==> src/rtl/slice_round_scheduler.sv <==
// slice_round_scheduler
//
// Sequences the slice datapath through a full multi-round permutation:
//   1. LOAD:  copies 64 input lines into bank 0 of the two-bank slice buffer.
//   2. Steps: runs NUM_STEPS step units per round. The source bank flips after
//      every step, so the output of one step is the input of the next.
//   3. DRAIN: reads the final bank back one line at a time and hands each line
//      to the output writer.
// This block owns every buffer address and the bank-select.
//
// Optional feature macro: TIMEOUT_WATCHDOG_EN
//   Defined:     a watchdog limits each WAIT to TIMEOUT cycles. On expiry the
//                block raises error and goes straight to DONE without draining.
//   Not defined: WAIT can hold indefinitely and error is tied to 0.
//
// Ports:
//   clk, rst        rising-edge clock, synchronous active-high reset
//   start           level request, sampled in IDLE
//   num_rounds      round count, latched when start is accepted
//   done            completion flag, held while start stays high after the run
//   busy            high in every state except IDLE and DONE
//   cnt_value       input line-memory address; line_in returns its data
//                   combinationally
//   line_in         input line data for cnt_value
//   buf_we          slice buffer write enable
//   buf_addr        slice buffer line address
//   buf_wdata       slice buffer write data
//   buf_bank        slice buffer bank select; during steps, the source bank
//   buf_rdata       slice buffer read data, 1-cycle synchronous read of
//                   {buf_bank, buf_addr}
//   step_start      one-cycle pulse that launches a step unit
//   step_sel        index of the step unit being launched
//   round_idx       current round, 0-based
//   step_done       step unit finished
//   write_enable    one-cycle pulse per output line
//   write_value     output line, valid while write_enable is high
//   error           step timeout flag

module slice_round_scheduler #(
    parameter int DATA_W    = 25,
    parameter int DEPTH     = 64,
    parameter int ADDR_W    = 6,
    parameter int NUM_STEPS = 5
`ifdef TIMEOUT_WATCHDOG_EN
    ,
    parameter int TIMEOUT   = 255
`endif
) (
    input  logic              clk,
    input  logic              rst,
    input  logic              start,
    input  logic [4:0]        num_rounds,
    output logic              done,
    output logic              busy,
    output logic [ADDR_W-1:0] cnt_value,
    input  logic [DATA_W-1:0] line_in,
    output logic              buf_we,
    output logic [ADDR_W-1:0] buf_addr,
    output logic [DATA_W-1:0] buf_wdata,
    output logic              buf_bank,
    input  logic [DATA_W-1:0] buf_rdata,
    output logic              step_start,
    output logic [2:0]        step_sel,
    output logic [4:0]        round_idx,
    input  logic              step_done,
    output logic              write_enable,
    output logic [DATA_W-1:0] write_value,
    output logic              error
);

    typedef enum logic [2:0] {
        S_IDLE,
        S_LOAD,
        S_LAUNCH,
        S_WAIT,
        S_ADVANCE,
        S_DRAIN_ADDR,
        S_DRAIN_EMIT,
        S_DONE
    } state_t;

    localparam logic [ADDR_W-1:0] LAST_LINE = ADDR_W'(DEPTH - 1);
    localparam logic [2:0]        LAST_STEP = 3'(NUM_STEPS - 1);

    state_t            state_q, state_d;
    logic [ADDR_W-1:0] c_q, c_d;
    logic [2:0]        s_q, s_d;
    logic [4:0]        r_q, r_d;
    logic [4:0]        rounds_q, rounds_d;
    logic              bank_q, bank_d;

`ifdef TIMEOUT_WATCHDOG_EN
    // The watchdog counts WAIT cycles. Its last value is TIMEOUT-1, so a step
    // that never finishes is abandoned after exactly TIMEOUT WAIT cycles.
    localparam logic [7:0] WD_LAST = 8'(TIMEOUT - 1);
    logic [7:0] wd_q, wd_d;
    logic       error_q, error_d;
`endif

    always_ff @(posedge clk) begin
        if (rst) begin
            state_q  <= S_IDLE;
            c_q      <= '0;
            s_q      <= '0;
            r_q      <= '0;
            rounds_q <= '0;
            bank_q   <= 1'b0;
`ifdef TIMEOUT_WATCHDOG_EN
            wd_q     <= '0;
            error_q  <= 1'b0;
`endif
        end else begin
            state_q  <= state_d;
            c_q      <= c_d;
            s_q      <= s_d;
            r_q      <= r_d;
            rounds_q <= rounds_d;
            bank_q   <= bank_d;
`ifdef TIMEOUT_WATCHDOG_EN
            wd_q     <= wd_d;
            error_q  <= error_d;
`endif
        end
    end

    always_comb begin
        state_d      = state_q;
        c_d          = c_q;
        s_d          = s_q;
        r_d          = r_q;
        rounds_d     = rounds_q;
        bank_d       = bank_q;
`ifdef TIMEOUT_WATCHDOG_EN
        wd_d         = wd_q;
        error_d      = error_q;
`endif
        done         = 1'b0;
        cnt_value    = '0;
        buf_we       = 1'b0;
        buf_addr     = '0;
        buf_wdata    = '0;
        buf_bank     = bank_q;
        step_start   = 1'b0;
        write_enable = 1'b0;
        write_value  = '0;

        case (state_q)
            S_IDLE: begin
                if (start) begin
                    rounds_d = num_rounds;
                    c_d      = '0;
                    s_d      = '0;
                    r_d      = '0;
                    bank_d   = 1'b0;
`ifdef TIMEOUT_WATCHDOG_EN
                    error_d  = 1'b0;
`endif
                    state_d  = S_LOAD;
                end
            end

            S_LOAD: begin
                cnt_value = c_q;
                buf_we    = 1'b1;
                buf_bank  = 1'b0;
                buf_addr  = c_q;
                buf_wdata = line_in;
                // The line counter wraps to 0 on the last line, so the drain
                // starts from line 0 without an explicit clear.
                c_d       = c_q + ADDR_W'(1);
                if (c_q == LAST_LINE) begin
                    state_d = (rounds_q == 5'd0) ? S_DRAIN_ADDR : S_LAUNCH;
                end
            end

            S_LAUNCH: begin
                step_start = 1'b1;
`ifdef TIMEOUT_WATCHDOG_EN
                wd_d       = '0;
`endif
                state_d    = S_WAIT;
            end

            S_WAIT: begin
                if (step_done) begin
                    state_d = S_ADVANCE;
                end
`ifdef TIMEOUT_WATCHDOG_EN
                else if (wd_q == WD_LAST) begin
                    error_d = 1'b1;
                    state_d = S_DONE;
                end else begin
                    wd_d = wd_q + 8'd1;
                end
`endif
            end

            S_ADVANCE: begin
                // The step wrote the other bank, so that bank is the source
                // for the next step (or for the drain).
                bank_d = ~bank_q;
                if (s_q < LAST_STEP) begin
                    s_d     = s_q + 3'd1;
                    state_d = S_LAUNCH;
                end else begin
                    s_d     = '0;
                    r_d     = r_q + 5'd1;
                    state_d = ((r_q + 5'd1) == rounds_q) ? S_DRAIN_ADDR : S_LAUNCH;
                end
            end

            S_DRAIN_ADDR: begin
                buf_addr = c_q;
                state_d  = S_DRAIN_EMIT;
            end

            S_DRAIN_EMIT: begin
                // The buffer read has a latency of one cycle, so the data for
                // the address presented in DRAIN_ADDR is on buf_rdata now.
                buf_addr     = c_q;
                write_enable = 1'b1;
                write_value  = buf_rdata;
                c_d          = c_q + ADDR_W'(1);
                state_d      = (c_q == LAST_LINE) ? S_DONE : S_DRAIN_ADDR;
            end

            S_DONE: begin
                // The block leaves DONE only after start drops, so a start
                // that is still held cannot launch a second run.
                done = 1'b1;
                if (!start) begin
                    state_d = S_IDLE;
                end
            end

            default: begin
                state_d = S_IDLE;
            end
        endcase
    end

    assign busy      = (state_q != S_IDLE) && (state_q != S_DONE);
    assign step_sel  = s_q;
    assign round_idx = r_q;

`ifdef TIMEOUT_WATCHDOG_EN
    assign error = error_q;
`else
    assign error = 1'b0;
`endif

endmodule

==> config.mk <==
export PLATFORM = ihp-sg13g2
export DESIGN_NAME = slice_round_scheduler
export DESIGN_NICKNAME = d
export VERILOG_FILES = /design/src/rtl/slice_round_scheduler.sv
export SDC_FILE = /design/constraint.sdc
export NUM_CORES = 1
export LEC_CHECK = 0
export ABC_AREA = 1
export BUFFER_PORTS_ARGS = -buffer_cell sg13g2_buf_2
export CAP_MARGIN = 20
export CORE_ASPECT_RATIO = 0.7
export CORE_MARGIN = 24
export CORE_UTILIZATION = 44
export DETAILED_ROUTE_END_ITERATION = 12
export PLACE_DENSITY = 0.81
export SETUP_SLACK_MARGIN = 0.15
export SYNTH_ARGS = -nofsm -noshare
export SYNTH_HDL_FRONTEND = slang
export SYNTH_SLANG_ARGS = --single-unit
==> constraint.sdc <==
create_clock -name clk -period 1.32 [get_ports clk]
set_clock_uncertainty 0.15 [all_clocks]
set_input_delay 0.132 -clock clk [delete_from_list [all_inputs] [get_ports clk]]
set_output_delay 0.132 -clock clk [all_outputs]
set_load 0.005 [all_outputs]
Word level (Yosys, flattened, before mapping)
Index checks and enable logic that the tools add are counted.
W data, S select, Z words.
- reduce and logical (&&, ||, !) cells: 13
- equality and inequality tests: 15
- multiplexer cells: 28
- add/subtract/negate cells: 3
- bitwise logic cells: 1
- $lt $le $gt $ge: 1
- operators with widths (operator ; number):
    $mux W25 ; 2
    $mux W3 ; 9
    $pmux W3 S8 ; 1
    $mux W6 ; 3
    $eq A3 B3 Y1 const B ; 4
    $pmux W6 S2 ; 1
    $mux W5 ; 2
    $ne A2 B2 Y1 const B ; 5
    $pmux W5 S2 ; 1
    $add A6 B1 Y6 const B ; 1
    $eq A3 B2 Y1 const B ; 2
    $eq A6 B6 Y1 const B ; 1
    $mux W1 ; 6
    $pmux W3 S2 ; 1
    $reduce_and A2 Y1 ; 3
    $add A5 B1 Y5 const B ; 1
    $eq A5 B5 Y1 ; 1
    $logic_not A5 Y1 ; 1
    $reduce_and A4 Y1 ; 1
    $reduce_bool A2 Y1 ; 2
    $add A3 B1 Y3 const B ; 1
    $eq A3 B1 Y1 const B ; 1
    $logic_not A3 Y1 ; 1
    $lt A3 B3 Y1 const B ; 1
    9 further kinds ; 9
- bits in registers: 23
- output and inout bits: 77
- logic and storage cells: 67
- input port bits: 59

Depth between registers and ports, before layout
Gate-level depths: netlist (run 1).
- depth after elaboration: 5
- gate-level depth with buffers: 12
- gate-level depth less buffers: 12

Worst setup path after synthesis (run 1)
No wires, ideal clock.
- kind: register to register
- start: register c_q[1]
- end: register state_q[2]
- buffers on the path: 0
- period minus slack after synthesis: 1.137 ns
- setup time: 0.118 ns
- cell stages (with the launch flop): 9
- arrival time: 0.869 ns
- data required time: 1.052 ns
- path slack: 0.183 ns
- cells stage by stage: dfrbpq_1 nand3_1 nor2_2 nand2_2 nor2_2 o21ai_1 nor2b_1 nor2b_1 nor2b_1
- longest elaborated chain between the ends: 3
- RTL lines (item ; line ; RTL):
    from (decl) ; 86 ; logic [ADDR_W-1:0] c_q, c_d;
    from (signal assigned) ; 103 ; c_q <= '0;
    from (signal assigned) ; 114 ; c_q <= c_d;
    $eq A6 B6 Y1 ; 171 ; if (c_q == LAST_LINE) begin
    $ne A2 B2 Y1 (no source line) ; n/a ;
    $reduce_and A4 Y1 (no source line) ; n/a ;
    to (signal assigned) ; 113 ; state_q <= state_d;
    to (decl) ; 85 ; state_t state_q, state_d;
Every way passes these cells.
A chain may end at the register's enable or synchronous reset.

Worst setup path after layout (run 1)
- start: register r_q[2], in the netlist round_idx[2]
- end: register state_q[2]
- longest elaborated chain between the ends: 5
- RTL lines (item ; line ; RTL):
    from (decl) ; 88 ; logic [4:0] r_q, r_d;
    from (signal assigned) ; 116 ; r_q <= r_d;
    $add A5 B1 Y5 ; 208 ; state_d = ((r_q + 5'd1) == rounds_q) ? S_DRAIN_ADDR : S_LAUNCH;
    $eq A5 B5 Y1 ; 208 ;
    $mux W3 ; 208 ;
    $mux W3 ; 202 ; if (s_q < LAST_STEP) begin
    $pmux W3 S8 ; 147 ; case (state_q)
Every way passes these cells.

==> flow_metrics.env, run 1 <==
export IMPL_switchingPower_mw=1.32
export IMPL_slew_viol_final=0
export IMPL_seq_power_share=0.337
export IMPL_antenna_left=0
export IMPL_synth_top_cell_area_share=0.363
export IMPL_worstPathRequired_ns=1.24
export IMPL_violations="setup timing"
export IMPL_wl_per_cell_microns=32.5
export IMPL_grt_max_degree=9
export IMPL_placementRows=17
export IMPL_cts_tree="built"
export IMPL_io_pins=136
export IMPL_overflow=0
export IMPL_coreArea_sq_um=6450
export IMPL_p_comb_frac=0.574
export IMPL_antenna_found_initial=0
export IMPL_n_tap_cell=0
export IMPL_grt_use_total=0.0943
export IMPL_finalCritPeriodShare=1.07
export IMPL_ys_types=20
export IMPL_powerDensity_nw_per_um2=615
export IMPL_clockBufferDepth=2
export IMPL_fin_nets=549
export IMPL_die_y_microns=118
export IMPL_synthXorXnorAreaFrac=0
export IMPL_worst_slack_ns=-0.0978
export IMPL_synth_comb_area_leader="simple AND/OR/NAND/NOR gates"
export IMPL_synth_seq_area_share=0.363
export IMPL_hold_class="input port to flip-flop"
export IMPL_ys_warnings_count=1
export IMPL_clk_pin_slew_ns=0.05
export IMPL_place_gp_congestion=0.577
export IMPL_muxShareOfSynthArea=0
export IMPL_cap_violations=0
export IMPL_port_buffers=134
export IMPL_ir_worst_vdd_v=0.0134
export IMPL_grt_pass1_wl_microns=18100
export IMPL_synthTopCellsByArea="dfrbpq_1 (36%), nor2b_1 (17%), nand2_1 (9.1%), nor2_1 (7.2%), a21oi_1 (5.5%)"
export IMPL_max_clock_freq_mhz=705
export IMPL_power_internal_mw=2.27
export IMPL_layout_drive_gt1_share=0.540
export IMPL_reg2reg_slack_ns=-0.1
export IMPL_syn_area_sq_um=3110
export IMPL_die_w_microns=148
export IMPL_yosys_register_bits=23
export IMPL_worst_endpoint_arrival_ns=1.34
export IMPL_swShare=0.367
export IMPL_fillers=186
export IMPL_die_area_sq_um=17600
export IMPL_hold_ws_ns=0.00550
export IMPL_wl_microns=15900
export IMPL_clk_latency_ns=0.20
export IMPL_critical_path_class="flip-flop to flip-flop"
export IMPL_num_vias=2928
export IMPL_cp_startpoint="round_idx[2]$_SDFFE_PP0P_"
export IMPL_drv_fanout=0
export IMPL_syn_inst=264
export IMPL_start_util=0.482
export IMPL_final_util=0.904
export IMPL_leakagePower_nw=105
export IMPL_route_detailed_drc=0
export IMPL_worst_pin_slew_ns=0.309
export IMPL_crit_path_end_kind="flip-flop"
export IMPL_critPathMaxFanout=4
export IMPL_cts_htree_levels=2
export IMPL_layout_min_cycle_time_ns=1.42
export IMPL_cts_sinks=23
export IMPL_diodes=0
export IMPL_cts_buffers=5
export IMPL_ctsRootBufferMaster="buf_4"
export IMPL_slew_headroom=0.877
export IMPL_vias_per_cell=5.99
export IMPL_area_delta_synth_final_pct=87.5
export IMPL_synth_compound_area_frac=0.114
export IMPL_p_clk_frac=0.090
export IMPL_setup_violations_final=8
export IMPL_timing_rr_start="round_idx[2]$_SDFFE_PP0P_"
export IMPL_rsz0062_at_grt="true"
export IMPL_hp_start="num_rounds[0]"
export IMPL_syn_area_per_cell_sq_um=11.8
export IMPL_drt_iter0_drc=362
export IMPL_synth_top_area_cell="dfrbpq_1"
export IMPL_grt_pass1_vias=2527
export IMPL_status="finished with violations"
export IMPL_worst_setup_path_start_kind="flip-flop"
export IMPL_synthSimpleGateAreaFrac=0.442
export IMPL_hold_viol_final=0
export IMPL_first_pass_iters=4
export IMPL_place_hpwl_microns=9890
## timing repair
action / in CTS / in global routing
pin swaps: 17 / 17
endpoints found under the hold margin: 5 / 0
resized for setup: 70 / 71
hold buffers: 5 / 0
setup buffers: 31 / 12
setup endpoints to repair: 80 / 86
## critical path, cell delays in order, from the launching register on
cell	delay [ns]
dfrbpq_1	0.24
nand3_1	0.22
nand2_2	0.10
nand2_1	0.07
nand2_1	0.04
nand2_1	0.06
nor2_2	0.07
nand3_1	0.12
nand2_1	0.11
nor2b_2	0.05
nor2b_1	0.06
## final cells by class
class | count | area (sq um) | share of cell area
Timing Repair Buffer | 206 | 2220 | 0.380
Multi-Input combinational cell | 200 | 2020 | 0.347
Sequential cell | 23 | 1140 | 0.196
Inverter | 30 | 196 | 0.0336
Tie cell | 24 | 174 | 0.0299
Clock buffer | 5 | 72.6 | 0.0125
Clock inverter | 1 | 5.44 | 0.000934
## state kept, by name (all words and copies together), names as in the netlist
name       cells
round_idx      5
state_q        3
step_sel       3
rounds_q       5
c_q            6
bank_q         1
## per-stage QoR
| stage | std cells | total power [mW] | area [sq um] | setup WS (ns) | setup TNS, ns |
|---|---|---|---|---|---|
| floorplan | 286 | 1.82 | 3270 | 0.183 | 0 |
| CTS | 477 | 2.99 | 5340 | 0.0812 | 0 |
| global route | 489 | 3.72 | 5830 | -0.165 | -1.58 |
| finish | 489 | 3.59 | 5830 | -0.0978 | -0.340 |
| global placement | 435 | 2.32 | 4600 | 0.0237 | 0 |
| detailed placement | 435 | 2.34 | 4600 | 0.0190 | 0 |
## kinds of logic after synthesis
family | count (synthesis)
other cells | 2
flops | 23
buf+inv | 39
simple gates | 162
compound gates | 38
## cells in the mapped netlist (all sizes together)
cell and number:
o21ai 17, inv 30, nor2 36, nand4 2, dfrbpq 23, a21o 1
nand3 10, nor3 7, a21oi 19, nand2 44, and3 3, buf 9
tielo 1, nand2b 2, a221oi 1, nor2b 58, tiehi 1
## power groups by stage
stage               clock network, mW  registers (mW)  logic (mW)
finish                          0.322            1.21        2.06
global placement                    0            1.19        1.13
detailed placement                  0            1.20        1.15
global route                    0.342            1.21        2.17
CTS                             0.307            1.19        1.49
floorplan                           0            1.18       0.638
## cells in the final DEF, fill, tap and decap left out, types with 16 or more instances in the layout
| cell type | instances |
|---|---|
| nand2_2 | 16 |
| nand2_1 | 28 |
| o21ai_1 | 17 |
| nor2b_2 | 37 |
| nor2_1 | 17 |
| inv_1 | 23 |
| buf_2 | 144 |
| tiehi | 23 |
| buf_1 | 41 |
| nor2b_1 | 21 |
| nor2_2 | 19 |
## per-layer routing
| layer | global-route usage | wire [microns] | vias to the layer above |
|---|---|---|---|
| Metal1 | - | - | 1270 |
| Metal2 | 0.254 | 8610 | 1382 |
| Metal3 | 0.137 | 5680 | 274 |
| Metal5 | 0 | 5 | - |
| Metal4 | 0 | 1620 | 2 |
## worst paths after layout
| kind | cells after the start | to |
|---|---|---|
| max | 10 | state_q[2]$_SDFFE_PP0P_ |
| min | 3 | rounds_q[0]$_SDFFE_PP0P_ |
| max reg2reg | 10 | state_q[2]$_SDFFE_PP0P_ |
| min reg2reg | 1 | bank_q$_SDFFE_PP0P_ |
(Power assumes the default switching activity.)
==> inputs of run 2 (changes only) <==
--- a/config.mk
+++ b/config.mk
@@ -13,6 +13,7 @@
 export CORE_UTILIZATION = 44
 export DETAILED_ROUTE_END_ITERATION = 12
 export PLACE_DENSITY = 0.81
+export REMOVE_ABC_BUFFERS = 1
 export SETUP_SLACK_MARGIN = 0.15
 export SYNTH_ARGS = -nofsm -noshare
 export SYNTH_HDL_FRONTEND = slang
==> run 2 against run 1 <==
The flow still finishes with violations (setup timing). Register-to-register slack got worse by 0.07 ns. Die area unchanged. Combinational power rose by 16%. Final cell count rose by 2.7%. Global-route usage is essentially flat. Maximum frequency down 4.6%. Power up 9.0%.
==> flow_metrics.env, run 2 (synthesis gave the netlist of run 1 again) <==
export IMPL_layout_min_cycle_time_ns=1.49
export IMPL_slew_viol_final=0
export IMPL_wl_per_cell_microns=33.0
export IMPL_clk_pin_slew_ns=0.05
export IMPL_leakagePower_nw=105
export IMPL_port_buffers=134
export IMPL_layout_drive_gt1_share=0.564
export IMPL_route_detailed_drc=0
export IMPL_ir_worst_vdd_v=0.00707
export IMPL_holdPathStages=1
export IMPL_cap_violations=0
export IMPL_rsz0062_at_grt="true"
export IMPL_max_clock_freq_mhz=673
export IMPL_overflow=0
export IMPL_regToRegEndpoint="state_q[0]$_SDFFE_PP0P_"
export IMPL_ctsRootBufferMaster="buf_4"
export IMPL_post_dp_cell_area_sq_um=4600
export IMPL_slew_headroom=0.894
export IMPL_drt_iter0_drc=434
export IMPL_cts_buffers=5
export IMPL_setup_violations_final=64
export IMPL_die_area_sq_um=17600
export IMPL_hold_ws_ns=0.171
export IMPL_cts_tree="built"
export IMPL_drv_fanout=0
export IMPL_worst_slack_ns=-0.167
export IMPL_grt_pass1_vias=2518
export IMPL_worst_setup_path_start_kind="flip-flop"
export IMPL_status="finished with violations"
export IMPL_powerDensity_nw_per_um2=635
export IMPL_antenna_left=0
export IMPL_diodes=0
export IMPL_hold_viol_final=0
export IMPL_first_pass_iters=4
export IMPL_num_vias=3013
export IMPL_die_w_microns=148
export IMPL_finalNonFillerCells=502
export IMPL_min_to="bank_q$_SDFFE_PP0P_"
export IMPL_vias_per_cell=6.00
export IMPL_finalCritPeriodShare=1.13
export IMPL_place_gp_congestion=0.606
export IMPL_mostFrequentLayoutCells="buf_2 (147), buf_1 (44), nor2b_2 (38)"
export IMPL_place_inst=436
export IMPL_worst_pin_slew_ns=0.267
export IMPL_grt_pass1_wl_microns=18100
export IMPL_grt_max_degree=9
export IMPL_reg2reg_slack_ns=-0.17
export IMPL_area_delta_synth_final_pct=98.1
export IMPL_coreArea_sq_um=6450
export IMPL_critical_path_class="flip-flop to flip-flop"
export IMPL_cts_sinks=23
export IMPL_wl_microns=16600
export IMPL_hold_class="flip-flop to flip-flop"
export IMPL_violations="setup timing"
export IMPL_grt_use_total=0.0943
export IMPL_placementRows=17
export IMPL_critPathMaxFanout=5
export IMPL_die_y_microns=118
export IMPL_final_common_cell="buf_2"
export IMPL_reg2regPathDepth=9
export IMPL_clk_latency_ns=0.20
export IMPL_worstPathRequired_ns=1.24
export IMPL_worst_endpoint_arrival_ns=1.40
export IMPL_largest_register="c_q"
export IMPL_clockBufferDepth=2
export IMPL_antenna_found_initial=0
export IMPL_start_util=0.482
export IMPL_cts_htree_levels=2
export IMPL_io_pins=136
export IMPL_design_area_sq_um=6160
export IMPL_fin_nets=562
export IMPL_timing_rr_start="state_q[0]$_SDFFE_PP0P_"
export IMPL_crit_path_end_kind="flip-flop"
export IMPL_place_hpwl_microns=9420
export IMPL_largest_register_ffs=6
export IMPL_finalPower_mw=3.91
export IMPL_n_tap_cell=0
export IMPL_hp_start="bank_q$_SDFFE_PP0P_"
run 2: layout make-up:
cell class	count	area [sq um]
Multi-Input combinational cell	200	2050
Clock inverter	1	5.44
Timing Repair Buffer	219	2520
Inverter	30	191
Sequential cell	23	1140
Tie cell	24	174
Clock buffer	5	72.6
Fill cell	107	290
run 2: worst max-delay path by stage:
| stage | slack [ns] | end | from | cells past startpoint |
|---|---|---|---|---|
| 6_report | -0.17 | state_q[0]$_SDFFE_PP0P_ | state_q[0]$_SDFFE_PP0P_ | 9 |
| 5_1_grt | -0.27 | state_q[0]$_SDFFE_PP0P_ | round_idx[0]$_SDFFE_PP0P_ | 10 |
| 4_1_cts | 0.09 | round_idx[4]$_SDFFE_PP0P_ | state_q[1]$_SDFFE_PP0P_ | 10 |
| 3_5_place_dp | -0.0004 | state_q[2]$_SDFFE_PP0P_ | round_idx[0]$_SDFFE_PP0P_ | 11 |
| 3_3_place_gp | 0.09 | cnt_value[1] | state_q[0]$_SDFFE_PP0P_ | 7 |
| 2_1_floorplan | 0.05 | c_q[3]$_SDFFE_PP0P_ | state_q[0]$_SDFFE_PP0P_ | 7 |
run 2: worst max-delay path: stages (launching register included):
cell and delay, ns:
dfrbpq_2 0.23, buf_2 0.10, nand2_2 0.07, nor2_2 0.12, inv_4 0.06, buf_2 0.09, o21ai_1 0.24, nor2b_1 0.10
nor2b_1 0.10, nor2b_1 0.09
run 2: metrics by stage:
step | setup WS, ns | utilization | setup TNS (ns)
floorplan | 0.0474 | - | 0
global placement | 0.0876 | 0.714 | 0
detailed placement | -0.000399 | 0.714 | -0.000399
CTS | 0.0859 | 0.835 | 0
global route | -0.267 | 0.955 | -7.60
finish | -0.167 | 0.955 | -2.97
run 2: power breakdown:
group          switching (mW)  internal [mW]
clock                   0.175          0.143
combinational            1.14           1.24
sequential             0.0954           1.12
total                    1.41           2.50
run 2: timing repair:
item / 4_1_cts / 5_1_grt
pin swaps: 11 / 22
gates resized for setup: 69 / 97
hold buffers: 5 / 1
endpoints found under the setup margin: 80 / 88
endpoints found under the hold margin: 8 / 1
setup buffers: 33 / 21
run 2: layer usage:
layer	wire length, microns	track usage
Metal2	8150	0.238
Metal4	1780	0.00442
Metal5	13	0
Metal3	6640	0.146
